### src/rtl/background_drawer_pkg.sv
// Shared constants for the background drawer: game-state codes, palette, screen size, FSM states.
package background_drawer_pkg;

    localparam int unsigned SCREEN_WIDTH  = 240;
    localparam int unsigned SCREEN_HEIGHT = 240;

    localparam logic [3:0] DRAW_INITIAL  = 4'd0;
    localparam logic [3:0] WAIT_START    = 4'd1;
    localparam logic [3:0] BUILD_BRIDGE  = 4'd2;
    localparam logic [3:0] ROTATE_BRIDGE = 4'd3;
    localparam logic [3:0] CHECK_BRIDGE  = 4'd4;
    localparam logic [3:0] WALK_PLAYER   = 4'd5;
    localparam logic [3:0] FALL_PLAYER   = 4'd6;
    localparam logic [3:0] SCROLL_SCREEN = 4'd7;
    localparam logic [3:0] NEW_PILLAR    = 4'd8;
    localparam logic [3:0] UPDATE_SCORE  = 4'd9;
    localparam logic [3:0] GAME_OVER     = 4'd10;
    localparam logic [3:0] FINISHED_GAME = 4'd11;

    localparam logic [2:0] COLOUR_BLACK   = 3'd0;
    localparam logic [2:0] COLOUR_BLUE    = 3'd1;
    localparam logic [2:0] COLOUR_GREEN   = 3'd2;
    localparam logic [2:0] COLOUR_CYAN    = 3'd3;
    localparam logic [2:0] COLOUR_RED     = 3'd4;
    localparam logic [2:0] COLOUR_MAGENTA = 3'd5;
    localparam logic [2:0] COLOUR_YELLOW  = 3'd6;
    localparam logic [2:0] COLOUR_WHITE   = 3'd7;

    typedef enum logic [1:0] {StIdle, StScan, StFlush, StDone} drawer_state_e;

    // Length of a span starting at origin, clipped so it ends at or before limit-1.
    function automatic logic [9:0] clip_len(input logic [9:0] origin, input logic [9:0] len,
                                            input logic [9:0] limit);
        logic [9:0] avail;
        avail = limit - origin;
        if (origin >= limit) begin
            return '0;
        end
        return (len > avail) ? avail : len;
    endfunction

endpackage

### src/rtl/background_drawer_plot_delay.sv
// bg_plot_delay: shifts {valid, x, y} by Depth clocks to line coordinates up with ROM colour.
module bg_plot_delay #(
    parameter int unsigned Depth = 1
) (
    input  logic       clk_i,
    input  logic       rst_i,
    input  logic       valid_i,
    input  logic [8:0] x_i,
    input  logic [7:0] y_i,
    output logic       valid_o,
    output logic [8:0] x_o,
    output logic [7:0] y_o,
    output logic       pending_o
);

    logic [Depth-1:0] valid_q;
    logic [8:0]       x_q [Depth];
    logic [7:0]       y_q [Depth];

    always_ff @(posedge clk_i) begin
        if (rst_i) begin
            valid_q <= '0;
            for (int i = 0; i < int'(Depth); i++) begin
                x_q[i] <= '0;
                y_q[i] <= '0;
            end
        end else begin
            valid_q[0] <= valid_i;
            x_q[0]     <= x_i;
            y_q[0]     <= y_i;
            for (int i = 1; i < int'(Depth); i++) begin
                valid_q[i] <= valid_q[i-1];
                x_q[i]     <= x_q[i-1];
                y_q[i]     <= y_q[i-1];
            end
        end
    end

    assign valid_o = valid_q[Depth-1];
    assign x_o     = x_q[Depth-1];
    assign y_o     = y_q[Depth-1];

    // Pixels still in flight behind the one currently at the output.
    always_comb begin
        pending_o = 1'b0;
        for (int i = 0; i < int'(Depth) - 1; i++) begin
            pending_o = pending_o | valid_q[i];
        end
    end

endmodule

### src/rtl/background_drawer.sv
// Raster-scan background repaint into the VGA framebuffer.
// Define BACKGROUND_RECT_REDRAW_EN to add rect_* ports for sub-region repaints.
module background_drawer
    import background_drawer_pkg::*;
#(
    parameter int unsigned WIDTH       = SCREEN_WIDTH,
    parameter int unsigned HEIGHT      = SCREEN_HEIGHT,
    parameter int unsigned ROM_LATENCY = 1
) (
    input  logic       clock,
    input  logic       reset,
    input  logic       start,
    input  logic [3:0] gameState,
`ifdef BACKGROUND_RECT_REDRAW_EN
    input  logic [8:0] rect_x0,
    input  logic [7:0] rect_y0,
    input  logic [8:0] rect_w,
    input  logic [7:0] rect_h,
`endif
    output logic [3:0] bg_gameState,
    output logic [8:0] X,
    output logic [7:0] Y,
    input  logic [2:0] color_in,
    output logic [8:0] vga_x,
    output logic [7:0] vga_y,
    output logic [2:0] vga_colour,
    output logic       vga_plot,
    output logic       busy,
    output logic       done
);

    drawer_state_e state_q, state_d;
    logic [3:0]    gs_q, gs_d;
    logic [8:0]    x_q, x_d, x0_q, x0_d, xend_q, xend_d;
    logic [7:0]    y_q, y_d, yend_q, yend_d;

    logic [8:0] org_x;
    logic [7:0] org_y;
    logic [9:0] len_x;
    logic [8:0] len_y;
    logic       rect_empty;

    logic       d_valid, d_pending;
    logic [8:0] d_x;
    logic [7:0] d_y;

    // Rectangle as it would be latched on an accepted start.
    always_comb begin
`ifdef BACKGROUND_RECT_REDRAW_EN
        org_x = rect_x0;
        org_y = rect_y0;
        len_x = clip_len(10'(rect_x0), 10'(rect_w), 10'(WIDTH));
        len_y = 9'(clip_len(10'(rect_y0), 10'(rect_h), 10'(HEIGHT)));
`else
        org_x = '0;
        org_y = '0;
        len_x = 10'(WIDTH);
        len_y = 9'(HEIGHT);
`endif
        rect_empty = (len_x == '0) || (len_y == '0);
    end

    always_ff @(posedge clock) begin
        if (reset) begin
            state_q <= StIdle;
            gs_q    <= '0;
            x_q     <= '0;
            y_q     <= '0;
            x0_q    <= '0;
            xend_q  <= '0;
            yend_q  <= '0;
        end else begin
            state_q <= state_d;
            gs_q    <= gs_d;
            x_q     <= x_d;
            y_q     <= y_d;
            x0_q    <= x0_d;
            xend_q  <= xend_d;
            yend_q  <= yend_d;
        end
    end

    always_comb begin
        state_d = state_q;
        gs_d    = gs_q;
        x_d     = x_q;
        y_d     = y_q;
        x0_d    = x0_q;
        xend_d  = xend_q;
        yend_d  = yend_q;
        unique case (state_q)
            StIdle: begin
                if (start) begin
                    gs_d    = gameState;
                    x_d     = org_x;
                    y_d     = org_y;
                    x0_d    = org_x;
                    xend_d  = 9'(10'(org_x) + len_x - 10'd1);
                    yend_d  = 8'(9'(org_y) + len_y - 9'd1);
                    state_d = rect_empty ? StFlush : StScan;
                end
            end
            StScan: begin
                if (x_q != xend_q) begin
                    x_d = x_q + 9'd1;
                end else if (y_q != yend_q) begin
                    x_d = x0_q;
                    y_d = y_q + 8'd1;
                end else begin
                    state_d = StFlush;
                end
            end
            StFlush: begin
                if (!d_pending) begin
                    state_d = StDone;
                end
            end
            StDone: begin
                state_d = StIdle;
            end
            default: state_d = StIdle;
        endcase
    end

    bg_plot_delay #(
        .Depth(ROM_LATENCY)
    ) u_delay (
        .clk_i    (clock),
        .rst_i    (reset),
        .valid_i  (state_q == StScan),
        .x_i      (x_q),
        .y_i      (y_q),
        .valid_o  (d_valid),
        .x_o      (d_x),
        .y_o      (d_y),
        .pending_o(d_pending)
    );

    assign bg_gameState = gs_q;
    assign X            = x_q;
    assign Y            = y_q;
    assign vga_plot     = d_valid;
    assign vga_x        = d_valid ? d_x : '0;
    assign vga_y        = d_valid ? d_y : '0;
    assign vga_colour   = d_valid ? color_in : '0;
    assign busy         = (state_q == StScan) || (state_q == StFlush);
    assign done         = (state_q == StDone);

endmodule

### config.mk
export PLATFORM = ihp-sg13g2
export DESIGN_NAME = background_drawer
export DESIGN_NICKNAME = d
export VERILOG_FILES = /design/src/rtl/background_drawer_pkg.sv /design/src/rtl/background_drawer_plot_delay.sv /design/src/rtl/background_drawer.sv
export SDC_FILE = /design/constraint.sdc
export NUM_CORES = 1
export LEC_CHECK = 0
export ABC_AREA = 1
export BUFFER_PORTS_ARGS = -buffer_cell sg13g2_buf_1
export CAP_MARGIN = 20
export CORE_MARGIN = 20
export CORE_UTILIZATION = 40
export CTS_BUF_LIST = sg13g2_buf_4
export DETAILED_ROUTE_END_ITERATION = 12
export PLACE_DENSITY = 0.71
export SLEW_MARGIN = 10
export SYNTH_ARGS = -nofsm -noshare
export SYNTH_HDL_FRONTEND = slang
export SYNTH_SLANG_ARGS = --single-unit
### constraint.sdc
create_clock -name clock -period 1.29 [get_ports clock]
set_clock_uncertainty 0.15 [all_clocks]
set_input_delay 0.1935 -clock clock [delete_from_list [all_inputs] [get_ports clock]]
set_output_delay 0.1935 -clock clock [all_outputs]
set_load 0.01 [all_outputs]
# ---- After elaboration in Yosys (flattened, before gate mapping)
# Memory sizes are Yosys's and may differ from the RTL's.
# Index checks and enable logic that the tools add are counted.
dict set report word_totals {
  inputBits 10
  out_inout_bits 44
  ram_bits 17
  reg_bits 25
  mem_count 2
}
# name words width rd rd_ports_with_merged_regs write_ports line_no
set mem_list {}
lappend mem_list {u_delay.x_q 1 9 1 0 1 background_drawer_plot_delay.sv:17} ;# logic [8:0] x_q [Depth];
lappend mem_list {u_delay.y_q 1 8 1 0 1 background_drawer_plot_delay.sv:18} ;# logic [7:0] y_q [Depth];
dict set report op_classes {
  eq_ne 10
  n_addsub 2
  n_reduce_logical 9
  n_mux 22
}
# cell n
set op_table {}
lappend op_table {{$mux W9} 5}
lappend op_table {{$mux W8} 5}
lappend op_table {{$pmux W9 S2} 1}
lappend op_table {{$pmux W8 S2} 1}
lappend op_table {{$add A9 B1 Y9 const B} 1}
lappend op_table {{$ne A9 B8 Y1} 1}
lappend op_table {{$reduce_or A9 Y1} 1}
lappend op_table {{$add A8 B1 Y8 const B} 1}
lappend op_table {{$ne A2 B2 Y1 const B} 4}
lappend op_table {{$ne A8 B8 Y1} 1}
lappend op_table {{$pmux W2 S4} 1}
lappend op_table {{$reduce_or A8 Y1} 1}
lappend op_table {{$mux W2} 3}
lappend op_table {{$reduce_and A3 Y1} 2}
lappend op_table {{$mux W1} 5}
lappend op_table {{$eq A2 B2 Y1 const B} 2}
lappend op_table {{$reduce_and A4 Y1} 1}
lappend op_table {{$mux W3} 1}
lappend op_table {{$ne A3 B3 Y1 const B} 1}
lappend op_table {{$eq A2 B1 Y1 const B} 1}
lappend op_table {{$logic_not A2 Y1} 1}
lappend op_table {{$reduce_and A2 Y1} 1}
lappend op_table {{$reduce_bool A2 Y1} 1}
lappend op_table {{$logic_or A1 B1 Y1} 1}

# ---- Longest topological paths before layout
# Gate-level depths: netlist of the first run.
dict set report depth {
  word_depth 4
  depth_mapped 11
  depth_no_buf 11
}

# ---- Hierarchy
# A second synthesis of the first run with hierarchy kept.
dict set report hier_totals {
  hier_cells 306
  hier_area_um2 4216.7
}
# module instances cells_per_inst area_each_um2
set by_module_without_submodules {}
lappend by_module_without_submodules {background_drawer 1 247 2957.5}
lappend by_module_without_submodules {bg_plot_delay 1 59 1259.2}

# ---- Least setup slack after synthesis of the first run
# Ideal clock, no wire load.
dict set report synth_path {
  path_type {flip-flop to flip-flop}
  from {register y_q[1], in the netlist Y[1]}
  to {register x_q[6], in the netlist X[6]}
  stages_incl_launch_ff 10
  slack_ps 43
  t_arrival_ps 971
  path_buffers 1
  cell_sequence {dfrbpq_1 > nand2_2 > nor3_2 > nand2_2 > nand2_2 > nand3_1 > nand2_2 > buf_8 > nand3_1 > a21oi_1}
}
dict set report synth_between {
  elab_chain_len 3
}
# item line_no
set synth_lines {}
lappend synth_lines {{from (decl)} background_drawer.sv:35} ;# logic [7:0] y_q, y_d, yend_q, yend_d;
lappend synth_lines {{from (signal assigned)} background_drawer.sv:76} ;# y_q <= y_d;
lappend synth_lines {{$ne A8 B8 Y1} background_drawer.sv:106} ;# end else if (y_q != yend_q) begin
lappend synth_lines {{$ne A3 B3 Y1 (no line)} -}
lappend synth_lines {{$reduce_and A3 Y1 (no line)} -}
lappend synth_lines {{to (signal assigned)} background_drawer.sv:67} ;# x_q <= '0;
lappend synth_lines {{to (signal assigned)} background_drawer.sv:75} ;# x_q <= x_d;
lappend synth_lines {{to (decl)} background_drawer.sv:34} ;# logic [8:0] x_q, x_d, x0_q, x0_d, xend_q, xend_d;
# Every way passes these cells.
# A chain may end at the register's enable or synchronous reset.

# ---- Worst setup path after layout of the first run
dict set report layout_path {
  from {register y_q[7], in the netlist Y[7]}
  to {register x_q[4], in the netlist X[4]}
}
# Same word-level chain as after synthesis.

==> run_results.csv, run 1 <==
group,metric,value,unit
grt,grtUsageTotal,0.0554,
power_and_ir_drop,p_leak,272,nW
yosys,yosys.area_share.simple,0.291,
route,avgViaCountPerCell,4.72,
clock_tree,cts-root-buf,"buf_4",
grt,grt_max_degree,9,
grt,grt_pass1_vias,1996,
route,wl,7680,um
final_layout,num_antenna_cells,0,
yosys,synth_top_area_cell,"dfrbpq_1",
grt,gr-total-overflow,0,
yosys,yosysTopAreaCellShare,0.528,
yosys,synth-xor-area-share,0.0112,
sta,hold_slack,0.0125,ns
route,wl_metal4,205,um
power_and_ir_drop,intPower,2.31,mW
power_and_ir_drop,power_frac_comb,0.162,
route,wl_metal2,4030,um
die,boundaryPins,54,
sta,relSlewSlack,0.922,
sta,fin_crit,1.36,ns
power_and_ir_drop,seq_power_share,0.646,
sta,fin_crit_sh,1.05,
sta,timing_hold_violations_final,0,
setup_path,critPathArrivalTime,1.31,ns
route,drtAntennaViolNets,0,
min_path,hold_class,"input port to register",
placement,post-place-ws,-0.0516,ns
die,core,0.00930,mm2
status,run_status,"finished, violations left",
grt,grt_first_pass_wirelength,12000,um
route,wl_metal3,3440,um
route,remaining_drc_errors,0,
sta,setup_ws,-0.0692,ns
route,vias,2059,
route,dr.first_iter.drc_count,116,
die,die_area,0.0192,mm2
status,violations,"negative setup slack",
yosys,yosysWarnings,1,
clock_tree,cts_buffers,9,
power_and_ir_drop,vdd_ir_drop_max,9.49,mV
yosys,netlist_instances,275,
placement,hpwl,6020,um
route,detail_route.wl_per_cell,17.6,um
sta,maxSlewViolCount,0,
power_and_ir_drop,p_sw,0.618,mW
clock_tree,clkSinkCount,42,
placement,place_congestion,0.515,
sta,fmaxAchievable,0.736,GHz
route,dr.pass1.iters,4,
sta,setup_viol,17,
clock_tree,worstSkewPairLatency,0.23,ns
yosys,yosysUniqueCellTypes,23,
placement,port_buffers,53,
setup_path,cp-start-kind,"register",
yosys,synthMuxAreaShare,0,
run,cap_viol_max_count,0,
yosys,synth_compound_area_frac,0.0699,
yosys,yosysSeqAreaShare,0.528,
grt,antenna_found_initial,0,
yosys,synthTopCellsByArea,"dfrbpq_1 53%, nand2_1 8.6%, nor2_1 8.0%",
setup_path,path_max_fanout,4,
yosys,synth_comb_area_leader,"simple AND/OR/NAND/NOR gates",
clock_tree,htree_levels,3,
setup_path,worst_setup_path_end_kind,"register",
die,nWellTaps,0,
sta,fanout_violations,0,
final_layout,fin_util,0.561,
final_layout,area_growth,34.0,%
power_and_ir_drop,clkPwrFrac,0.193,
yosys,netlist_area,0.00389,mm2
final_layout,drive_above_1_share,0.140,
sta,tightest_slew,0.196,ns
setup_path,path_class,"register to register",
die,die_w,139,um
sta,tns,-0.617,ns
sta,rsz0062_at_grt,"yes",
clock_tree,clkTransAtPathRegs,0.05,ns
route,highest_layer,"Metal4",
clock_tree,cts_tree,"built",
die,initial_core_util,0.419,
power_and_ir_drop,p_sw_frac,0.211,
die,die-height,139,um
yosys,syn_avg_cell_area,14.2,um2
setup_path,worstPathRequired,1.24,ns
die,placement_rows,25,
clock_tree,clockBufferDepth,2,
yosys,synth_seq_cells,42,
final_layout,layout_common_cells,"105 x buf_1, 52 x inv_1, 42 x tiehi",
final_layout,layout_commonest_cell,"buf_1",
power_and_ir_drop,pwr_density_cell,561,mW/mm2
final_layout,nNetsFinal,442,
==> layer usage <==
| layer | GRT usage | up-vias |
|---|---|---|
| Metal1 | - | 1146 |
| Metal2 | 0.139 | 874 |
| Metal3 | 0.0872 | 39 |
| Metal4 | 0.00217 | 0 |
| Metal5 | 0 | - |
==> kinds of logic (layout without fill, tap and decap cells) <==
kind of cell	count (synthesis)	after routing
flip-flops	42	42
XOR/XNOR	3	3
buffers and inverters	61	181
other	1	42
AO/OA/AOI/OAI	30	30
AND/OR/NAND/NOR	138	138
==> final cells by class <==
class                           instances  area, um2
Tie cell                               42        305
Clock buffer                            9        131
Sequential cell                        42       2070
Clock inverter                          6       32.7
Inverter                               52        298
Fill cell                             547       4080
Multi-Input combinational cell        171       1510
Timing Repair Buffer                  114        865
==> path summary, 6_finish.rpt <==
kind	from	end	cells past startpoint	slack, ns
setup reg to reg	Y[7]	X[4]	11	-0.07
hold / removal	gameState[1]	bg_gameState[1]	3	0.01
hold reg to reg	bg_gameState[2]	bg_gameState[2]	2	0.14
setup / recovery	Y[7]	X[4]	11	-0.07
==> cells in the mapped netlist (all sizes together) <==
cell type and instances:
nand2 53, inv 52, nor2 48, dfrbpq 42, a21oi 24, nand3 16
buf 9, nor2b 8, nor3 8, o21ai 6, xnor2 3, nand3b 2
nand4 2, nand2b 1, tiehi 1
==> sequential cells by signal, summed over array words and instances (netlist names) <==
| name | cells |
|---|---|
| u_delay.x_q | 9 |
| u_delay.valid_o | 1 |
| bg_gameState | 4 |
| u_delay.y_q | 8 |
| state_q | 2 |
| X | 9 |
| yend_q | 1 |
| Y | 8 |
==> worst max-delay path: stages, from the launching register on <==
cell      delay (ns)
dfrbpq_2        0.20
nor2_2          0.07
nand2_2         0.07
nor2_2          0.06
nor2b_1         0.04
nor2b_1         0.08
nand3_1         0.14
buf_2           0.11
nand3_1         0.05
buf_2           0.10
nand3_1         0.09
nor2_1          0.07
==> metrics by stage <==
stage	std cells	total power, mW	cell area, um2
after floorplan	316	2.17	4190
after global placement	394	2.29	4750
after detailed placement	394	2.31	4750
after CTS	427	2.90	5080
after global routing	436	3.05	5220
final	436	2.93	5220
==> power by group through the flow <==
| stage | sequential (mW) | combinational [mW] | clock [mW] |
|---|---|---|---|
| 6_report | 1.89 | 0.474 | 0.564 |
| 3_5_place_dp | 1.91 | 0.399 | 0 |
| 3_3_place_gp | 1.90 | 0.391 | 0 |
| 4_1_cts | 1.89 | 0.423 | 0.586 |
| 2_1_floorplan | 1.91 | 0.266 | 0 |
| 5_1_grt | 1.90 | 0.525 | 0.627 |
==> timing repair <==
action / 4_1_cts / 5_1_grt
hold buffers: 1 / 0
endpoints found under the hold margin: 1 / 0
gates resized for setup: 10 / 23
gates cloned: 0 / 0
endpoints found under the setup margin: 17 / 24
setup buffers: 17 / 12
pin swaps: 5 / 11
Note: power is estimated with default switching activity, not from simulation.
==> inputs of run 2 (changes only) <==
--- a/config.mk
+++ b/config.mk
@@ -12,6 +12,7 @@
 export CORE_UTILIZATION = 40
 export CTS_BUF_LIST = sg13g2_buf_4
 export DETAILED_ROUTE_END_ITERATION = 12
+export MAX_ROUTING_LAYER = Metal4
 export PLACE_DENSITY = 0.71
 export SLEW_MARGIN = 10
 export SYNTH_ARGS = -nofsm -noshare
==> run_results.csv, run 2 (synthesis results as in run 1) <==
group,metric,value,unit
placement,port_buffers,53,
final_layout,fin_cells,440,
power_and_ir_drop,vdd_ir_drop_max,10.3,mV
clock_tree,htree_levels,3,
die,initial_core_util,0.419,
clock_tree,cts_tree,"built",
setup_path,worst_setup_path_end_kind,"register",
final_layout,n_fill_cell,540,
sta,rsz0062_at_grt,"yes",
setup_path,r2r.worst_path.cells,11,
setup_path,cp-start-kind,"register",
final_layout,ff_latch_area,0.00207,mm2
die,boundaryPins,54,
clock_tree,clkSinkCount,42,
final_layout,post-route-cell-area,0.00527,mm2
sta,relSlewSlack,0.920,
power_and_ir_drop,pwr_density_cell,560,mW/mm2
setup_path,crit_start,"X[7]",
grt,grt_first_pass_wirelength,12100,um
run,cap_viol_max_count,0,
grt,grt_pass1_vias,2002,
final_layout,area_growth,35.2,%
die,die_w,139,um
clock_tree,worstSkewPairLatency,0.23,ns
die,core,0.00930,mm2
placement,post-place-cells,394,
clock_tree,clkTransAtPathRegs,0.05,ns
placement,place_congestion,0.637,
final_layout,nNetsFinal,446,
route,dr.pass1.iters,4,
setup_path,path_class,"register to register",
sta,timing_hold_violations_final,0,
clock_tree,cts_buffers,9,
status,run_status,"finished, violations left",
route,vias,2094,
min_path,min_to,"bg_gameState[1]",
sta,fmaxAchievable,0.718,GHz
die,die-height,139,um
die,placement_rows,25,
final_layout,layout_common_cells,"108 x buf_1, 52 x inv_1, 42 x tiehi",
final_layout,layout_commonest_cell,"buf_1",
sta,maxSlewViolCount,0,
sta,fin_crit,1.39,ns
setup_path,path_max_fanout,6,
grt,grt_max_degree,9,
placement,post-place-ws,-0.0516,ns
final_layout,drive_above_1_share,0.143,
grt,grtUsageTotal,0.0773,
final_layout,num_antenna_cells,0,
die,die_area,0.0192,mm2
die,nWellTaps,0,
route,wl,7860,um
route,detail_route.wl_per_cell,17.9,um
setup_path,worstPathRequired,1.26,ns
clock_tree,cts-root-buf,"buf_4",
setup_path,critPathArrivalTime,1.36,ns
setup_path,rrSetupSlack,-0.10,ns
sta,fanout_violations,0,
placement,dpl_cell_area,0.00475,mm2
min_path,min_path_cells,3,
sta,setup_viol,17,
sta,fin_crit_sh,1.08,
grt,antenna_found_initial,0,
sta,tightest_slew,0.201,ns
final_layout,multi_input_comb_area,0.00152,mm2
route,drtAntennaViolNets,0,
clock_tree,clockBufferDepth,2,
final_layout,fin_util,0.566,
grt,gr-total-overflow,0,
sta,setup_ws,-0.103,ns
sta,tns,-1.26,ns
route,remaining_drc_errors,0,
status,violations,"negative setup slack",
route,avgViaCountPerCell,4.76,
min_path,min_from,"gameState[1]",
setup_path,r2r_end,"Y[4]",
route,dr.first_iter.drc_count,134,
power_and_ir_drop,p_leak,270,nW
placement,hpwl,6020,um
min_path,hold_class,"input port to register",
setup_path,r2r-start,"X[7]",
[run 2: cell types whose count changed in the layout (fill, tap and decap cells not counted)]
cell,previous run,this run
buf_1,105,108
buf_8,1,2
nor2_1,38,37
nor2_2,10,11
[run 2: worst max path at each step]
stage | end | slack, ns | depth (start not counted)
after global placement | X[2] | -0.02 | 10
after detailed placement | X[2] | -0.05 | 10
final | Y[4] | -0.10 | 11
after CTS | Y[4] | -0.02 | 9
after global routing | Y[2] | -0.20 | 11
after floorplan | X[6] | 0.04 | 9
[run 2: area by class of cell]
cell class,instances,share of cell area
Sequential cell,42,0.394
Multi-Input combinational cell,171,0.288
Timing Repair Buffer,118,0.173
Tie cell,42,0.0579
Inverter,52,0.0565
Clock buffer,9,0.0248
Clock inverter,6,0.00620
[run 2: timing repair]
item                                    CTS  global route
hold endpoints to repair                  1             0
hold buffers                              1             0
pin swaps                                 5            16
setup buffers                            17            16
endpoints found under the setup margin   17            25
gates resized for setup                  10            26
[run 2: stage by stage]
step	hold slack (ns)	power, mW
global placement	0.123	2.29
finish	0.00933	2.95
global route	0.000463	3.07
CTS	0.000986	2.90
floorplan	0.141	2.17
detailed placement	0.130	2.31
[run 2: metal layers]
metal   vias to the layer above  share of wire  wire [um]  global-route usage
Metal5                        -              0          0                   -
Metal4                        0          0.046        363             0.00217
Metal3                       53           0.44       3450              0.0861
Metal2                      889           0.51       4040               0.141
Metal1                     1152              -          -                   -
[run 2: where the power goes]
part           switching [mW]  internal (mW)
clock                   0.296          0.270
sequential             0.0360           1.85
combinational           0.296          0.197
[run 2: critical path, cell delays in order, from the launching register on]
cell      delay [ns]
dfrbpq_1        0.23
nand2_1         0.10
nor3_1          0.14
nand2_2         0.08
nand2_2         0.04
nand2_2         0.06
nand2_2         0.07
buf_1           0.08
nand3_1         0.08
buf_1           0.10
a21oi_1         0.09
nor2_1          0.04
==> inputs of run 3 (changes only) <==
--- a/config.mk
+++ b/config.mk
@@ -14,6 +14,7 @@
 export DETAILED_ROUTE_END_ITERATION = 12
 export MAX_ROUTING_LAYER = Metal4
 export PLACE_DENSITY = 0.71
+export SKIP_LAST_GASP = 1
 export SLEW_MARGIN = 10
 export SYNTH_ARGS = -nofsm -noshare
 export SYNTH_HDL_FRONTEND = slang
==> run_results.csv, run 3 (synthesis results as in run 1) <==
group,metric,value,unit
setup_path,slowest_stage,"dfrbpq_1",
route,wl,7900,um
sta,timing_hold_violations_final,0,
final_layout,n_fill_cell,539,
grt,antenna_found_initial,0,
route,wl_metal2,4120,um
setup_path,critical_path_depth,11,
setup_path,path_class,"register to register",
clock_tree,cts_buffers,9,
final_layout,area_growth,35.3,%
route,wl_metal4,325,um
power_and_ir_drop,p_sw,0.632,mW
power_and_ir_drop,seq_power_share,0.640,
min_path,min_path_cells,3,
setup_path,critPathArrivalTime,1.37,ns
sta,fin_crit_sh,1.09,
die,boundaryPins,54,
route,drtAntennaViolNets,0,
placement,dpl_cell_area,0.00475,mm2
clock_tree,worstSkewPairLatency,0.23,ns
route,avgViaCountPerCell,4.76,
power_and_ir_drop,pwr_density_cell,561,mW/mm2
setup_path,r2r.worst_path.cells,11,
grt,gr-total-overflow,0,
sta,setup_ws,-0.111,ns
die,core,0.00930,mm2
min_path,hold_class,"input port to register",
route,remaining_drc_errors,0,
setup_path,worst_setup_path_end_kind,"register",
placement,place_congestion,0.637,
run,cap_viol_max_count,0,
sta,relSlewSlack,0.920,
placement,port_buffers,53,
sta,fin_crit,1.40,ns
final_layout,post-route-cell-area,0.00527,mm2
final_layout,ff_latch_area,0.00207,mm2
sta,rsz0062_at_grt,"yes",
sta,fanout_violations,0,
setup_path,max_stage_delay,0.24,ns
grt,grt_pass1_vias,2002,
power_and_ir_drop,clkPwrFrac,0.192,
setup_path,crit_top_cell,"nand2_2",
route,dr.first_iter.drc_count,143,
final_layout,nNetsFinal,446,
setup_path,crit_buf_inv,2,
power_and_ir_drop,power_frac_comb,0.169,
die,placement_rows,25,
clock_tree,clockBufferDepth,2,
die,die-height,139,um
grt,grt_first_pass_wirelength,12100,um
final_layout,layout_common_cells,"109 x buf_1, 52 x inv_1, 42 x tiehi",
setup_path,critPathTopFamily,"simple AND/OR/NAND/NOR gates",
route,wl_metal3,3460,um
power_and_ir_drop,vdd_ir_drop_max,10.5,mV
die,initial_core_util,0.419,
clock_tree,cts-root-buf,"buf_4",
power_and_ir_drop,p_leak,270,nW
route,vias,2095,
route,dr.pass1.iters,4,
final_layout,fin_util,0.567,
placement,hpwl,6020,um
sta,fmaxAchievable,0.714,GHz
die,nWellTaps,0,
route,highest_layer,"Metal4",
grt,grt_max_degree,9,
status,violations,"negative setup slack",
clock_tree,clkTransAtPathRegs,0.05,ns
setup_path,path_max_fanout,6,
power_and_ir_drop,p_sw_frac,0.214,
sta,setup_viol,17,
status,run_status,"finished, violations left",
power_and_ir_drop,intPower,2.32,mW
sta,maxSlewViolCount,0,
setup_path,cp-start-kind,"register",
clock_tree,clkSinkCount,42,
clock_tree,cts_tree,"built",
sta,tightest_slew,0.200,ns
final_layout,multi_input_comb_area,0.00152,mm2
setup_path,worstPathRequired,1.26,ns
final_layout,layout_commonest_cell,"buf_1",
route,detail_route.wl_per_cell,18.0,um
die,die_w,139,um
setup_path,path_cells,"nand2_1, nor3_1, nand2_2, nand2_2, nand2_2, nand2_2, buf_1, nand3_1, buf_1, a21oi_1, nor2_1",
die,die_area,0.0192,mm2
final_layout,num_antenna_cells,0,
final_layout,drive_above_1_share,0.143,
clock_tree,htree_levels,3,
grt,grtUsageTotal,0.0773,
run 3: layout make-up:
type                            count  share of cell area
Clock buffer                        9              0.0248
Sequential cell                    42               0.394
Inverter                           52              0.0565
Multi-Input combinational cell    171               0.289
Clock inverter                      6             0.00620
Tie cell                           42              0.0579
Timing Repair Buffer              118               0.173
run 3: stage by stage:
stage          TNS [ns]  total power [mW]  hold slack [ns]  instances  setup WS [ns]
6_report          -1.38              2.95          0.00936        440         -0.111
3_3_place_gp    -0.0574              2.29            0.123        394        -0.0210
5_1_grt           -2.89              3.07         0.000467        440         -0.202
2_1_floorplan         0              2.17            0.141        316         0.0428
4_1_cts          -0.118              2.89         0.000986        427        -0.0228
3_5_place_dp     -0.477              2.31            0.130        394        -0.0516
run 3: final timing paths:
path,endpoint,from,slack [ns]
max,Y[4],X[7],-0.11
min,bg_gameState[1],gameState[1],0.009
max reg2reg,Y[4],X[7],-0.11
min reg2reg,bg_gameState[2],bg_gameState[2],0.14
run 3: timing repair:
item	4_1_cts	5_1_grt
endpoints found under the setup margin	17	25
hold endpoints to repair	1	0
setup buffers	17	16
hold buffers	1	0
pin swaps	5	14
resized for setup	9	27
run 3: layer usage:
| layer | vias to the layer above | GRT usage |
|---|---|---|
| Metal4 | 0 | 0.00217 |
| Metal5 | - | - |
| Metal3 | 49 | 0.0861 |
| Metal1 | 1154 | - |
| Metal2 | 892 | 0.141 |
run 3: power groups by stage:
stage | logic (mW) | clock network [mW] | registers [mW]
final | 0.498 | 0.566 | 1.89
after global routing | 0.551 | 0.629 | 1.89
after CTS | 0.421 | 0.586 | 1.89
after detailed placement | 0.399 | 0 | 1.91
after global placement | 0.391 | 0 | 1.90
after floorplan | 0.266 | 0 | 1.91
run 3: worst register-to-register path, stage delays in order (launching register included):
cell and delay (ns):
dfrbpq_1 0.24, nand2_1 0.10, nor3_1 0.14, nand2_2 0.08, nand2_2 0.04, nand2_2 0.06, nand2_2 0.07, buf_1 0.08
nand3_1 0.08, buf_1 0.10, a21oi_1 0.09, nor2_1 0.04
